### config.mk
export PLATFORM = ihp-sg13g2
export DESIGN_NAME = interrupt_arbiter
export DESIGN_NICKNAME = d
export VERILOG_FILES = /design/src/rtl/interrupt_arbiter.sv
export SDC_FILE = /design/constraint.sdc
export NUM_CORES = 1
export LEC_CHECK = 0
export ABC_AREA = 1
export BUFFER_PORTS_ARGS = -buffer_cell sg13g2_buf_2
export CAP_MARGIN = 20
export CELL_PAD_IN_SITES_DETAIL_PLACEMENT = 0
export CELL_PAD_IN_SITES_GLOBAL_PLACEMENT = 1
export CORE_MARGIN = 20
export CORE_UTILIZATION = 10
export CTS_CLUSTER_DIAMETER = 80
export CTS_CLUSTER_SIZE = 5
export DETAILED_ROUTE_END_ITERATION = 10
export HOLD_SLACK_MARGIN = 0.08
export PLACE_DENSITY = 0.91
export SLEW_MARGIN = 0
export SYNTH_ARGS = -nofsm -noshare
export SYNTH_HDL_FRONTEND = slang
export SYNTH_SLANG_ARGS = --single-unit
### constraint.sdc
create_clock -name clk_i -period 1.1 [get_ports clk_i]
set_input_delay 0.22 -clock clk_i [delete_from_list [all_inputs] [get_ports clk_i]]
set_output_delay 0.22 -clock clk_i [all_outputs]
set_load 0.01 [all_outputs]
### src/rtl/interrupt_arbiter.sv
// interrupt_arbiter: picks the highest-priority takeable interrupt from the
// CSR image and presents it to commit as a registered request. Once raised,
// the request holds a stable cause/target until it is accepted or withdrawn.
// After acceptance, new requests stay blocked for a few cycles so that the
// trap-entry CSR writes can settle.
module interrupt_arbiter #(
  parameter int XLEN     = 64,
  parameter int COOLDOWN = 2
) (
  input  logic            clk_i,
  input  logic            arst_n,
  input  logic [XLEN-1:0] mstatus_i,
  input  logic [XLEN-1:0] mip_i,
  input  logic [XLEN-1:0] mie_i,
  input  logic [XLEN-1:0] mideleg_i,
  input  logic [XLEN-1:0] dstatus_i,
  input  logic [1:0]      priv_i,
  input  logic            debug_mode_i,
  input  logic            flush_i,
  output logic            int_req_o,
  output logic [3:0]      int_cause_o,
  output logic            int_to_s_o,
  input  logic            int_ack_i
);

  typedef enum logic [1:0] {
    IDLE = 2'd0,
    REQ  = 2'd1,
    COOL = 2'd2
  } state_t;

  // Standard interrupt positions: SSI, MSI, STI, MTI, SEI, MEI.
  localparam logic [11:0] INT_BITS = 12'hAAA;
  localparam logic [2:0]  CD_LOAD  = 3'(COOLDOWN - 1);

  state_t      state;
  logic [2:0]  cool_cnt;

  logic [11:0] pend;
  logic [11:0] m_grp;
  logic [11:0] s_grp;
  logic        m_take;
  logic        s_take;
  logic        mask;
  logic        cand_vld;
  logic [3:0]  cand_cause;
  logic        cand_to_s;
  logic        held_ok;
  logic        unused_bits;

  // Fixed priority within a group: MEI, MSI, MTI, SEI, SSI, STI.
  function automatic logic [3:0] pick_cause(input logic [11:0] v);
    logic [3:0] c;
    if (v[11])      c = 4'd11;
    else if (v[3])  c = 4'd3;
    else if (v[7])  c = 4'd7;
    else if (v[9])  c = 4'd9;
    else if (v[1])  c = 4'd1;
    else            c = 4'd5;
    return c;
  endfunction

  assign pend   = mip_i[11:0] & mie_i[11:0] & INT_BITS;
  // M-mode traps are globally enabled below M, or in M with MIE set.
  assign m_take = (priv_i != 2'd3) | mstatus_i[3];
  // S-mode traps are taken from U always, from S only with SIE, never from M.
  assign s_take = (priv_i == 2'd0) | ((priv_i == 2'd1) & mstatus_i[1]);
  assign m_grp  = pend & ~mideleg_i[11:0] & {12{m_take}};
  assign s_grp  = pend &  mideleg_i[11:0] & {12{s_take}};
  // Debug mode, a flush, or single-step without stepie suppresses everything.
  assign mask   = debug_mode_i | flush_i | (dstatus_i[2] & ~dstatus_i[11]);

  // Only bits [11:0] carry meaning; the rest of each CSR image is ignored.
  assign unused_bits = ^{mstatus_i, mip_i, mie_i, mideleg_i, dstatus_i};

  // Select the candidate: any takeable M-group interrupt beats the S-group.
  always_comb begin
    cand_vld   = 1'b0;
    cand_cause = 4'd0;
    cand_to_s  = 1'b0;
    if (!mask) begin
      if (|m_grp) begin
        cand_vld   = 1'b1;
        cand_cause = pick_cause(m_grp);
        cand_to_s  = 1'b0;
      end else if (|s_grp) begin
        cand_vld   = 1'b1;
        cand_cause = pick_cause(s_grp);
        cand_to_s  = 1'b1;
      end
    end
  end

  // The held request stays valid while its own cause is still takeable in its group.
  always_comb begin
    held_ok = 1'b0;
    if (!mask) begin
      held_ok = int_to_s_o ? s_grp[int_cause_o] : m_grp[int_cause_o];
    end
  end

  // Request FSM: raise, hold frozen until ack or withdraw, then cool down.
  always_ff @(posedge clk_i or negedge arst_n) begin
    if (!arst_n) begin
      state       <= IDLE;
      int_req_o   <= 1'b0;
      int_cause_o <= 4'd0;
      int_to_s_o  <= 1'b0;
      cool_cnt    <= 3'd0;
    end else begin
      case (state)
        IDLE: begin
          if (cand_vld) begin
            state       <= REQ;
            int_req_o   <= 1'b1;
            int_cause_o <= cand_cause;
            int_to_s_o  <= cand_to_s;
          end
        end
        REQ: begin
          // Acceptance takes precedence over losing the candidate.
          if (int_ack_i) begin
            state     <= COOL;
            int_req_o <= 1'b0;
            cool_cnt  <= CD_LOAD;
          end else if (!held_ok) begin
            state     <= IDLE;
            int_req_o <= 1'b0;
          end
        end
        COOL: begin
          if (cool_cnt == 3'd0) begin
            state <= IDLE;
          end else begin
            cool_cnt <= cool_cnt - 3'd1;
          end
        end
        default: begin
          state     <= IDLE;
          int_req_o <= 1'b0;
        end
      endcase
    end
  end

endmodule

# Word level (Yosys, flattened, before mapping)
# Cells that the tools add are included.
[word_totals]
wordCells = 76
reg_bits = 11
out_inout_bits = 6
in_bits = 327
[classes]
reduce_logical = 10
eq_ne = 9
n_bitwise = 14
n_lt_le_gt_ge = 1
muxes = 36
addsub = 1
[op_table]
columns = ["operator", "count"]
rows = [
  ["$and A12 B12 Y12", 5],
  ["$mux W4", 11],
  ["$reduce_or A12 Y1", 2],
  ["$mux W1", 12],
  ["$mux W3", 4],
  ["$not A12 Y12", 1],
  ["$ne A2 B2 Y1 const B", 5],
  ["$reduce_and A3 Y1", 3],
  ["$bmux W1 S4", 2],
  ["$mux W2", 4],
  ["$pmux W2 S3", 1],
  ["$pmux W3 S2", 1],
  ["$lt A4 B5 Y1 const B", 1],
  ["$eq A2 B1 Y1 const B", 2],
  ["$logic_not A2 Y1", 2],
  ["$or A1 B1 Y1", 4],
  ["$logic_not A3 Y1", 1],
  ["$ne A3 B3 Y1 const B", 1],
  ["$pmux W1 S3", 1],
  ["$sub A3 B1 Y3 const B", 1],
  ["$and A1 B1 Y1", 2],
  ["$eq A2 B2 Y1 const B", 1],
  ["$not A1 Y1", 2],
  ["$reduce_and A2 Y1", 1],
  ["$reduce_bool A2 Y1", 1],
]

# Longest topological paths before layout
# Gate-level depths: netlist (run 1).
[logic_depth]
ltp_word = 12
ltp_mapped = 13
mapped_depth_nobuf = 12

# Least setup slack after synthesis (run 1)
# Ideal clock, no wire load.
[synth_timing]
kind = "input-to-reg"
startpoint = "input mstatus_i[3]"
endpoint = "register int_cause_o[2]"
cell_stages = 11
t_required_ps = 977
path_slack_ps = 3
t_arrival_ps = 974
setup_time_ps = 123
path_buffers = 1
cell_sequence = "inv_1 -> nand3_1 -> buf_4 -> nand2_1 -> nand2_2 -> a21oi_1 -> nand2_2 -> o21ai_1 -> nor2b_2 -> nand2_1 -> o21ai_1"
[synth_via]
elab_chain_len = 9
elab_cells_between_ends = 13
classes_between = "mux (9); bitwise (2); reduce/logical (2)"
[synth_lines]
columns = ["item", "line", "rtl"]
rows = [
  ["from (decl)", "12", "input logic [XLEN-1:0] mstatus_i,"],
  ["$or A1 B1 Y1 (*)", "65", "assign m_take = (priv_i != 2'd3) | mstatus_i[3];"],
  ["$and A12 B12 Y12 (*)", "68", "assign m_grp = pend & ~mideleg_i[11:0] & {12{m_take}};"],
  ["$mux W3", "58", "else if (v[1]) c = 4'd1;"],
  ["$mux W4", "57", "else if (v[9]) c = 4'd9;"],
  ["$mux W4", "56", "else if (v[7]) c = 4'd7;"],
  ["$mux W4", "55", "else if (v[3]) c = 4'd3;"],
  ["$mux W4", "54", "if (v[11]) c = 4'd11;"],
  ["$mux W4", "82", "if (|m_grp) begin"],
  ["$mux W4", "81", "if (!mask) begin"],
  ["to (signal assigned)", "116", "int_cause_o <= cand_cause;"],
  ["to (decl)", "21", "output logic [3:0] int_cause_o,"],
]
# Mark *: on every way between the ends. The rest lies on a longest branch, timed or not.
# A chain may end at the register's enable or synchronous reset.

# Final worst setup path (run 1)
[layout_timing]
startpoint = "input mstatus_i[1]"
endpoint = "register int_cause_o[3]"
[layout_via]
elab_chain_len = 10
elab_cells_between_ends = 15
classes_between = "mux (10); bitwise (3); reduce/logical (2)"
[layout_lines]
columns = ["item", "line", "rtl"]
rows = [
  ["$and A1 B1 Y1 (*)", "67", "assign s_take = (priv_i == 2'd0) | ((priv_i == 2'd1) & mstatus_i[1]);"],
  ["$or A1 B1 Y1 (*)", "67", ""],
  ["$and A12 B12 Y12 (*)", "69", "assign s_grp = pend & mideleg_i[11:0] & {12{s_take}};"],
  ["$mux W4", "57", ""],
  ["$mux W4", "56", ""],
  ["$mux W4", "55", ""],
  ["$mux W4", "54", ""],
  ["$mux W4", "86", "end else if (|s_grp) begin"],
  ["$mux W4", "82", ""],
  ["$mux W4", "81", ""],
]
# Marks and branches as above.

==> summary.md, run 1 <==
| Metric | Value |
|---|---|
| Final WL | `4.64 mm` |
| Placed insts | `204` |
| Routability cong. | `0.524` |
| Drt drc | `0` |
| Worst clock skew | `3.26 ps` |
| CTS Buffer Depth | `2` |
| CP Cell Sequence | `buf_2 -> inv_4 -> a21oi_2 -> nand2_1 -> nand2_1 -> nor2b_1 -> nand2_2 -> o21ai_1 -> nor2b_2 -> nand2_1 -> o21ai_1` |
| DRT iter0 DRCs | `31` |
| Pin count of the biggest net entering global routing | `9` |
| Multi-input gate area | `967 sq um` |
| Synthesis-to-finish area growth | `48.5%` |
| CP most frequent cell | `nand2_1` |
| Final WS setup | `-8.86 ps` |
| Starting density of the core | `10.5%` |
| H-Tree Depth | `1` |
| Status | `complete, but fails checks` |
| CTS tree | `built` |
| Worst slew pin tran | `218 ps` |
| Min cycle time layout | `1110 ps` |
| Yosys warning count | `1` |
| Syn_area_per_cell | `11.5 sq um` |
| Critical path endpoint category | `register` |
| Fillers | `1169` |
| RSZ-0062 raised after global routing | `yes` |
| Vias | `1105` |
| Area after DPL | `0.00214 sq mm` |
| Mapped Cells | `139` |
| Post-synthesis sequential area ratio | `33.8%` |
| Pwr dens | `566 mW/mm^2` |
| Crit Path Class | `input port to register` |
| Root Driver | `buf_4` |
| Total gr overflow | `0` |
| Period utilisation layout | `101%` |
| Final Hold Vio Count | `0` |
| Port Buffers | `34` |
| Metal3 wire length | `2.38 mm` |
| Cell accounting for the most synthesized area | `dfrbpq_1` |
| First-pass GRT wire length | `7.14 mm` |
| Cell row count | `32` |
| Critical path's slowest cell | `nor2b_2` |
| Register area | `539 sq um` |
| Post-CTS Hold Buffers | `0` |
| Initial antenna violation count | `0` |
| Crit-path max FO | `8` |
| Reg clk slew, reported paths | `40 ps` |
| Total Routing Usage GR | `2.31%` |
| WL per Instance | `21.3 um` |
| Sink count of the clock tree | `11` |
| # IOs | `333` |
| Max-slew violation count | `0` |
| Setup TNS | `-8.86 ps` |
| Die H | `166 um` |
| Synth top area share | `33.8%` |
| Post-Syn Area | `0.00159 sq mm` |
| Post-synthesis compound-gate area fraction | `10.8%` |
| Worst-Skew Late Latency | `170 ps` |
| Reg2reg path depth | `9` |
| Pre-antenna DRT Iters | `4` |
| Antenna viol nets, final | `0` |
| Cell Count, Final, Fillers Out | `218` |
| Nets | `546` |
| Wire length on Metal2 | `2.22 mm` |
| Worst vdd rail ir drop | `4460 uV` |
| Area share of and/or/nand/nor cells after synthesis | `47.9%` |
| Die area | `0.0277 sq mm` |
| CP Launch Type | `input port` |
| Mux cell area share after synthesis | `0%` |
| Max_cap viols | `0` |
| Antenna cell count | `0` |
| Max-fanout violation count | `0` |
| Hold crit path type | `input port to asynchronous set/reset pin` |
| Die Width | `166 um` |
| Number of global-route vias before repair | `1153` |
| Pre-CTS setup slack | `-195 ps` |
| Final core area utilization | `15.6%` |
| TAP cells | `0` |
| Synth unique cells | `20` |
| Layout cell share with drive strength beyond 1 | `25.7%` |
| CP peak stage delay | `150 ps` |
| Worst slew margin | `91.3%` |
| Num CTS Buffers | `3` |
| HPWL after DPL | `3.98 mm` |
| Static leakage | `805 nW` |
| Synthesized flop and latch total | `11` |
| Syn_nets | `466` |
| Metal4 wire length | `40 um` |
| Area of the core | `0.0152 sq mm` |
| Failing checks | `setup timing` |
| Achievable Freq | `902 MHz` |
| Area contributors post-synth | `dfrbpq_1 (34%), nand2_1 (17%), nand3_1 (12%)` |
| Vias/cell | `5.07` |
| CP Data Required Time | `1130 ps` |
| Largest family of logic cells by synthesized area | `simple AND/OR/NAND/NOR gates` |
| Arrival time worst endpoint | `1140 ps` |
| Cell area after layout | `0.00237 sq mm` |
| Post-synthesis xor/xnor area fraction | `0%` |
| # setup viols final | `1` |
-- critical path: cells and delay by family --
| family | cells | cell delay [ps] |
|---|---|---|
| AND/OR/NAND/NOR | 6 | 560 |
| AO/OA/AOI/OAI | 3 | 260 |
| buffers and inverters | 2 | 90 |
-- layer usage --
metal | vias up | part of all wire, % | global-route usage, %
Metal5 | - | 0 | 0
Metal4 | 0 | 0.86 | 0
Metal3 | 8 | 51 | 4.23
Metal2 | 476 | 48 | 5.08
Metal1 | 621 | - | -
-- synth_stat cells --
cell type	count
o21ai_1	9
nor2_1	9
nand4_1	4
inv_1	16
inv_4	1
inv_2	1
nand2b_1	4
dfrbpq_1	11
nand2_1	38
buf_4	1
nor2b_2	2
a21oi_2	1
nand3_1	21
a21o_1	1
a21oi_1	7
nor2b_1	7
and2_1	1
nor2_2	1
nor4_1	1
nand2_2	3
-- where the power goes --
part / internal (W) / switching (W)
registers: 0.000675 / 0.0000429
logic: 0.000206 / 0.000233
clock network: 0.000103 / 0.0000820
-- per-stage QoR --
step / total power, W / hold WS (ps)
2_1_floorplan: 0.000949 / 247
3_3_place_gp: 0.00112 / 257
3_5_place_dp: 0.00114 / 260
4_1_cts: 0.00134 / 243
5_1_grt: 0.00142 / 246
6_report: 0.00134 / 242
-- cell usage in the layout, fill, tap and decap left out, types with 2 or more instances in the layout --
cell,count
nand2_2,10
nand2b_1,4
nand2_1,31
buf_2,31
inv_1,16
a21oi_2,2
a21oi_1,6
nor2_1,9
nor2b_2,2
nor2b_1,7
nand4_1,4
nand3_1,21
buf_8,3
o21ai_1,9
buf_4,3
buf_1,41
dfrbpq_1,11
-- layout make-up --
cell class                 instances  area share, %
clock inverter                     1          0.230
clock buffer                       3           1.84
inverter                          18           4.98
multi-input combinational        109           40.8
sequential                        11           22.8
timing repair buffer              76           29.3
-- repair_timing --
action / in CTS / in global routing
endpoints found under the setup margin: 7 / 7
resized for setup: 9 / 6
setup buffers: 8 / 2
gates cloned: 0 / 0
pin swaps: 4 / 5
-- flip-flops by register name (all words and copies together), names as in the netlist --
signal	flops
int_cause_o	4
cool_cnt	3
state	2
int_req_o	1
int_to_s_o	1
-- kinds of logic (layout without fill, tap and decap cells) --
logic type | count (synthesis) | after routing
DFF | 11 | 11
AOI/OAI and AO/OA | 18 | 18
and+or+nand+nor | 91 | 91
buffers and inverters | 19 | 98
-- worst paths after layout --
kind	start	to	slack, ps
max	mstatus_i[1]	int_cause_o[3]	-9
min	arst_n	cool_cnt[0]	240
max reg2reg	int_cause_o[1]	int_req_o	60
min reg2reg	cool_cnt[2]	cool_cnt[2]	270
max in group asynchronous	arst_n	int_to_s_o	570
min in group clk_i	cool_cnt[2]	cool_cnt[2]	270
No activity file was read; power rests on OpenSTA's default activity.
==> run 2, diff against run 1 <==
--- a/config.mk
+++ b/config.mk
@@ -8,15 +8,15 @@
 export ABC_AREA = 1
 export BUFFER_PORTS_ARGS = -buffer_cell sg13g2_buf_2
 export CAP_MARGIN = 20
-export CELL_PAD_IN_SITES_DETAIL_PLACEMENT = 0
-export CELL_PAD_IN_SITES_GLOBAL_PLACEMENT = 1
+export CELL_PAD_IN_SITES_DETAIL_PLACEMENT = 1
+export CELL_PAD_IN_SITES_GLOBAL_PLACEMENT = 2
 export CORE_MARGIN = 20
 export CORE_UTILIZATION = 10
 export CTS_CLUSTER_DIAMETER = 80
 export CTS_CLUSTER_SIZE = 5
 export DETAILED_ROUTE_END_ITERATION = 10
 export HOLD_SLACK_MARGIN = 0.08
-export PLACE_DENSITY = 0.91
+export PLACE_DENSITY = 0.95
 export SLEW_MARGIN = 0
 export SYNTH_ARGS = -nofsm -noshare
 export SYNTH_HDL_FRONTEND = slang
==> run 2 against run 1 <==
  * The run still ends with setup timing unresolved
  * First-iteration DRC count up 32%
  * Combinational power up 6.4%
  * Non-clock buffer count up 2
  * Cell area up 1.6%
  * Clock power about the same
  * Largest power group unchanged
  * Clock-buffer cell count unchanged
==> summary.md, run 2 (synthesis results as in run 1) <==
| Metric | Value |
|---|---|
| Status | `complete, but fails checks` |
| Failing checks | `setup timing` |
| Fillers | `1220 (+4.4%)` |
| Nets | `548 (+0.37%)` |
| Static leakage | `784 nW (-2.5%)` |
| Drt drc | `0 (unchanged)` |
| # setup viols final | `7 (+6)` |
| Multi-input gate area | `992 sq um (+2.6%)` |
| CP Data Required Time | `1140 ps (about the same)` |
| Die area | `0.0277 sq mm (unchanged)` |
| Antenna cell count | `0 (unchanged)` |
| Total gr overflow | `0 (unchanged)` |
| Worst Setup SP | `mstatus_i[1]` |
| Max reg flops | `4 (unchanged)` |
| Reg clk slew, reported paths | `40 ps (about the same)` |
| Reg2reg path depth | `9 (unchanged)` |
| Net switching fraction of the power | `27.5% (+0.81 points)` |
| WL per Instance | `23.9 um (+12%)` |
| RSZ-0062 raised after global routing | `yes` |
| Period utilisation layout | `105% (+3.9 points)` |
| CTS tree | `built` |
| H-Tree Depth | `1 (unchanged)` |
| Max-slew violation count | `0 (unchanged)` |
| Routability cong. | `0.508 (-2.9%)` |
| Arrival time worst endpoint | `1190 ps (+50 ps)` |
| Post-CTS Hold Buffers | `0 (unchanged)` |
| Antenna viol nets, final | `0 (unchanged)` |
| Clk pwr share | `13.7% (about the same)` |
| Final WL | `5.26 mm (+13%)` |
| DRT iter0 DRCs | `41 (+32%)` |
| Pwr dens | `568 mW/mm^2 (+0.33%)` |
| Pre-antenna DRT Iters | `4 (unchanged)` |
| Crit Path Class | `input port to register` |
| Area after DPL | `0.00212 sq mm (-0.85%)` |
| Root Driver | `buf_4` |
| Pint | `0.000991 W (+0.83%)` |
| Layout cell share with drive strength beyond 1 | `29.5% (+3.9 points)` |
| Worst slew pin tran | `194 ps (-23.4 ps)` |
| Combinational share of power | `34.1% (+1.4 points)` |
| Number of global-route vias before repair | `1263 (+9.5%)` |
| Worst vdd rail ir drop | `10400 uV (+130%)` |
| Area of the core | `0.0152 sq mm (unchanged)` |
| Final WS setup | `-51.6 ps (-42.8 ps)` |
| Worst R2R End | `int_req_o` |
| CP Launch Type | `input port` |
| Largest Register | `int_cause_o` |
| Final Hold Vio Count | `0 (unchanged)` |
| Achievable Freq | `868 MHz (-3.7%)` |
| Cell area after layout | `0.00241 sq mm (+1.6%)` |
| Vias | `1160 (+5.0%)` |
| Total Routing Usage GR | `2.62% (+0.31 points)` |
| Critical path endpoint category | `register` |
| Worst clock skew | `1.27 ps (-1.99 ps)` |
| Crit-path max FO | `8 (unchanged)` |
| Max_cap viols | `0 (unchanged)` |
| Max-fanout violation count | `0 (unchanged)` |
| Sequential Power Share | `52.2% (-1.3 points)` |
| Vias/cell | `5.27 (+4.0%)` |
| TAP cells | `0 (unchanged)` |
| Register area | `539 sq um (unchanged)` |
| Synthesis-to-finish area growth | `50.9%` |
| Placed insts | `203 (-0.49%)` |
| Worst R2R Setup Slack | `70 ps (about the same)` |
| Biggest regs | `int_cause_o x4, cool_cnt x3, state x2` |
| Sink count of the clock tree | `11 (unchanged)` |
| Die Width | `166 um (unchanged)` |
| Worst slew margin | `92.2% (+0.93 points)` |
| HPWL after DPL | `4.49 mm (+13%)` |
| Num CTS Buffers | `3 (unchanged)` |
| First-pass GRT wire length | `8.28 mm (+16%)` |
| CTS Buffer Depth | `2 (unchanged)` |
| # IOs | `333 (unchanged)` |
| Min cycle time layout | `1150 ps (+42.8 ps)` |
| Cell Count, Final, Fillers Out | `220 (+0.92%)` |
| P_sw | `0.000375 W (+5.0%)` |
| Reg-to-Reg Start | `int_cause_o[1]` |
| Worst-Skew Late Latency | `170 ps (about the same)` |
| Pin count of the biggest net entering global routing | `9 (unchanged)` |
| Initial antenna violation count | `0 (unchanged)` |
| Worst hold margin | `242 ps (-0.218 ps)` |
| Hold crit path type | `input port to asynchronous set/reset pin` |
| Port Buffers | `34 (unchanged)` |
| Die H | `166 um (unchanged)` |
| Cell row count | `32 (unchanged)` |
| Starting density of the core | `10.5% (unchanged)` |
| Commonest non-fill, non-tap cells in the layout | `buf_1 (40), buf_2 (34), nand2_1 (28), nand3_1 (21), inv_1 (16)` |
| Most common cell after layout, fill and taps aside | `buf_1` |
| Setup TNS | `-253 ps (-244 ps)` |
[run 2: stage by stage]
step                utilization [%]  setup WS, ps  power (W)
CTS                            15.7         -37.0    0.00137
global placement               13.9          -199    0.00113
finish                         15.8         -51.6    0.00137
detailed placement             13.9          -263    0.00115
floorplan                         -          3.19   0.000949
global route                   15.8          -134    0.00146
[run 2: what timing repair did]
item | 4_1_cts | 5_1_grt
setup buffers | 12 | 4
pin swaps | 13 | 13
resized for setup | 18 | 4
endpoints found under the setup margin | 7 | 7
[run 2: worst max path at each step]
stage / end / slack (ps) / cells past startpoint
6_report: int_cause_o[3] / -50 / 11
5_1_grt: int_cause_o[3] / -130 / 12
4_1_cts: int_cause_o[3] / -40 / 13
3_5_place_dp: int_req_o / -260 / 12
3_3_place_gp: int_req_o / -200 / 12
2_1_floorplan: int_cause_o[2] / 3 / 11
[run 2: area by class of cell]
class / instances / share of cell area, %
clock inverter: 1 / 0.226
multi-input combinational: 109 / 41.3
clock buffer: 3 / 1.81
inverter: 18 / 4.60
sequential: 11 / 22.4
timing repair buffer: 78 / 29.7
[run 2: critical path, stage by stage]
cell     delay, ps
buf_8           50
inv_4           20
a21oi_2        140
buf_1          120
nand3_1         90
nor2b_2        120
nand2_2         40
o21ai_1         70
nor2b_2        180
nand2_1        100
o21ai_1         40
[run 2: power by group through the flow]
stage / registers [W] / logic, W / clock network (W)
after floorplan: 0.000732 / 0.000217 / 0
after global placement: 0.000718 / 0.000412 / 0
after detailed placement: 0.000721 / 0.000433 / 0
after CTS: 0.000714 / 0.000466 / 0.000193
after global routing: 0.000724 / 0.000526 / 0.000211
final: 0.000714 / 0.000466 / 0.000187
[run 2: layer usage]
metal	GRT usage, %	routed length, um
Metal5	0	0
Metal4	0	105
Metal3	3.66	2130
Metal2	7.25	3020
==> run 3, diff against run 2 <==
--- a/config.mk
+++ b/config.mk
@@ -5,7 +5,7 @@
 export SDC_FILE = /design/constraint.sdc
 export NUM_CORES = 1
 export LEC_CHECK = 0
-export ABC_AREA = 1
+export ABC_AREA = 0
 export BUFFER_PORTS_ARGS = -buffer_cell sg13g2_buf_2
 export CAP_MARGIN = 20
 export CELL_PAD_IN_SITES_DETAIL_PLACEMENT = 1
==> run 3 against run 2 <==
  * The run now ends clean
  * Global-route usage barely moved
  * Cell count is 8.6% lower
  * Sequential cell count stayed put
  * Clock power hardly changed
  * Wire length increased by 3.3%
  * Cell area fell by 5.1%
  * Core utilization decreased by 1.5 points
  * Combinational power down 12%
  * Critical endpoint unchanged
  * Largest power group unchanged
  * Highest routed layer unchanged
==> summary.md, run 3 <==
| Metric | Value |
|---|---|
| H-Tree Depth | `1 (unchanged)` |
| Routability cong. | `0.499 (-1.9%)` |
| Pin count of the biggest net entering global routing | `9 (unchanged)` |
| Synthesis-to-finish area growth | `39.6%` |
| Cell accounting for the most synthesized area | `dfrbpq_1` |
| WL per Instance | `27.0 um (+13%)` |
| Area contributors post-synth | `dfrbpq_1 (33%), nand3_1 (8.9%), o21ai_1 (7.8%)` |
| Worst slew margin | `91.2% (-1.1 points)` |
| Total gr overflow | `0 (unchanged)` |
| Cell row count | `33 (+3.1%)` |
| Commonest non-fill, non-tap cells in the layout | `buf_1 (42), buf_2 (34), nand3_1 (16), o21ai_1 (14), nand2_1 (10)` |
| Final core area utilization | `14.3% (-1.5 points)` |
| Max reg flops | `4 (unchanged)` |
| Synth top area share | `33.0% (-0.82 points)` |
| RSZ-0062 raised after global routing | `no` |
| Final WL | `5.44 mm (+3.3%)` |
| Area of the core | `0.0159 sq mm (+4.7%)` |
| Starting density of the core | `10.3% (-0.22 points)` |
| Worst R2R Setup Slack | `90 ps (+20 ps)` |
| Pre-CTS setup slack | `-112 ps (+151 ps)` |
| Wire length on Metal2 | `3.08 mm (+1.8%)` |
| # setup viols final | `0 (-7)` |
| Cell area after layout | `0.00228 sq mm (-5.1%)` |
| Critical path endpoint category | `register` |
| Status | `complete, no violations` |
| Antenna cell count | `0 (unchanged)` |
| Layout cell share with drive strength beyond 1 | `23.9% (-5.7 points)` |
| Vias | `1128 (-2.8%)` |
| CTS Buffer Depth | `2 (unchanged)` |
| Syn_nets | `449 (-3.6%)` |
| Worst clock skew | `0.896 ps (-0.371 ps)` |
| Antenna viol nets, final | `0 (unchanged)` |
| Number of global-route vias before repair | `1213 (-4.0%)` |
| Reg2reg path depth | `7 (-2)` |
| Static leakage | `838 nW (+6.8%)` |
| Drt drc | `0 (unchanged)` |
| Nets | `529 (-3.5%)` |
| Sink count of the clock tree | `11 (unchanged)` |
| Crit-path max FO | `3 (-5)` |
| Period utilisation layout | `93.3% (-11 points)` |
| Worst Setup SP | `mideleg_i[7]` |
| Max-fanout violation count | `0 (unchanged)` |
| Initial antenna violation count | `0 (unchanged)` |
| Worst-Skew Late Latency | `170 ps (about the same)` |
| Metal3 wire length | `2.31 mm (+8.3%)` |
| Worst hold margin | `246 ps (+4.27 ps)` |
| Vias/cell | `5.61 (+6.4%)` |
| Achievable Freq | `974 MHz (+12%)` |
| Port Buffers | `34 (unchanged)` |
| Final Hold Vio Count | `0 (unchanged)` |
| Top-count cell post-synth | `nand3_1` |
| Largest Register | `int_cause_o` |
| Syn_area_per_cell | `13.4 sq um (+17%)` |
| Most common cell after layout, fill and taps aside | `buf_1` |
| Synthesized flop and latch total | `11 (unchanged)` |
| Area after DPL | `0.00222 sq mm (+4.6%)` |
| Die Width | `168 um (+0.95%)` |
| Metal4 wire length | `48 um (-54%)` |
| Die area | `0.0282 sq mm (+1.9%)` |
| Tot Pwr | `0.00131 W (-3.9%)` |
| Biggest regs | `int_cause_o x4, cool_cnt x3, state x2` |
| HPWL after DPL | `4.91 mm (+9.3%)` |
| Worst R2R End | `state[0]` |
| Mapped Cells | `122 (-12%)` |
| Total Routing Usage GR | `2.60% (-0.019 points)` |
| Hold crit path type | `input port to asynchronous set/reset pin` |
| CP Launch Type | `input port` |
| DRT iter0 DRCs | `49 (+20%)` |
| Ys flop type | `dfrbpq_1` |
| Pre-antenna DRT Iters | `4 (unchanged)` |
| Worst slew pin tran | `221 ps (+26.5 ps)` |
| Max_cap viols | `0 (unchanged)` |
| Reg-to-Reg Start | `int_to_s_o` |
| Yosys warning count | `1 (unchanged)` |
| Final WS setup | `73.6 ps (+125 ps)` |
| Pwr dens | `576 mW/mm^2 (+1.3%)` |
| Post-Syn Area | `0.00163 sq mm (+2.5%)` |
| Commonest cells post-synth | `nand3_1 (16), o21ai_1 (14), dfrbpq_1 (11), nand2_1 (10), nor2_1 (9)` |
| Worst setup endpoint | `int_cause_o[3]` |
| Crit Path Class | `input port to register` |
| Min cycle time layout | `1030 ps (-125 ps)` |
| Num CTS Buffers | `3 (unchanged)` |
| Reg clk slew, reported paths | `40 ps (about the same)` |
| First-pass GRT wire length | `8.24 mm (-0.53%)` |
| Post-synthesis sequential area ratio | `33.0% (-0.82 points)` |
| CTS tree | `built` |
| TAP cells | `0 (unchanged)` |
| Arrival time worst endpoint | `1080 ps (-110 ps)` |
| Worst vdd rail ir drop | `2260 uV (-78%)` |
| Synth unique cells | `25 (+25%)` |
| Die H | `168 um (+0.95%)` |
| CP Data Required Time | `1150 ps (about the same)` |
| Max-slew violation count | `0 (unchanged)` |
| # IOs | `333 (unchanged)` |
| Root Driver | `buf_4` |
==> run 3: worst min-delay path by stage <==
stage           startpoint          end  slack (ps)  cells past startpoint
2_1_floorplan  cool_cnt[2]  cool_cnt[2]         270                      1
3_3_place_gp   cool_cnt[2]  cool_cnt[2]         280                      1
3_5_place_dp   cool_cnt[2]  cool_cnt[2]         290                      1
4_1_cts             arst_n  cool_cnt[1]         240                      1
5_1_grt             arst_n  cool_cnt[1]         240                      1
6_report            arst_n  cool_cnt[0]         250                      1
==> run 3: metal layers <==
layer	vias up	share of wire, %	track usage [%]
Metal1	614	-	-
Metal2	504	57	6.85
Metal5	-	0	0
Metal3	10	43	3.90
Metal4	0	0.88	0
==> run 3: what timing repair did <==
item	4_1_cts	5_1_grt
setup buffers	1	0
endpoints found under the setup margin	1	4
pin swaps	1	4
resized for setup	0	4
hold buffers	0	0
==> run 3: cell type report <==
type	instances	area, sq um
fillers	1265	13600
multi-input cells	104	1040
repair buffers	76	613
flip-flops and latches	11	543
clock buffers	3	43.5
inverters	6	34.5
clock inverters	1	5.44
==> run 3: logic make-up (layout without fill, tap and decap cells) <==
group | Yosys count | after routing | share of synthesized area (%)
DFF | 11 | 11 | 33.0
AOI/OAI and AO/OA | 21 | 21 | 12.2
muxes | 4 | 4 | 4.44
buffers and inverters | 7 | 86 | 3.44
and+or+nand+nor | 79 | 79 | 47.0
==> run 3: worst max-delay path: stages <==
cell      delay, ps
buf_2            60
nand3b_1        100
nand3_1         130
o21ai_1         200
buf_1           120
nand3_1          80
o21ai_1          60
mux2_1          110
==> run 3: per-stage QoR <==
stage,cells,setup TNS [ps]
floorplan,122,0
global placement,196,-144
detailed placement,196,-542
CTS,201,0
global route,201,0
finish,201,0
==> run 3: report_power, final <==
group,switching [W],total (W),internal [W]
clock network,0.0000848,0.000189,0.000103
logic,0.000208,0.000410,0.000203
registers,0.0000618,0.000715,0.000654
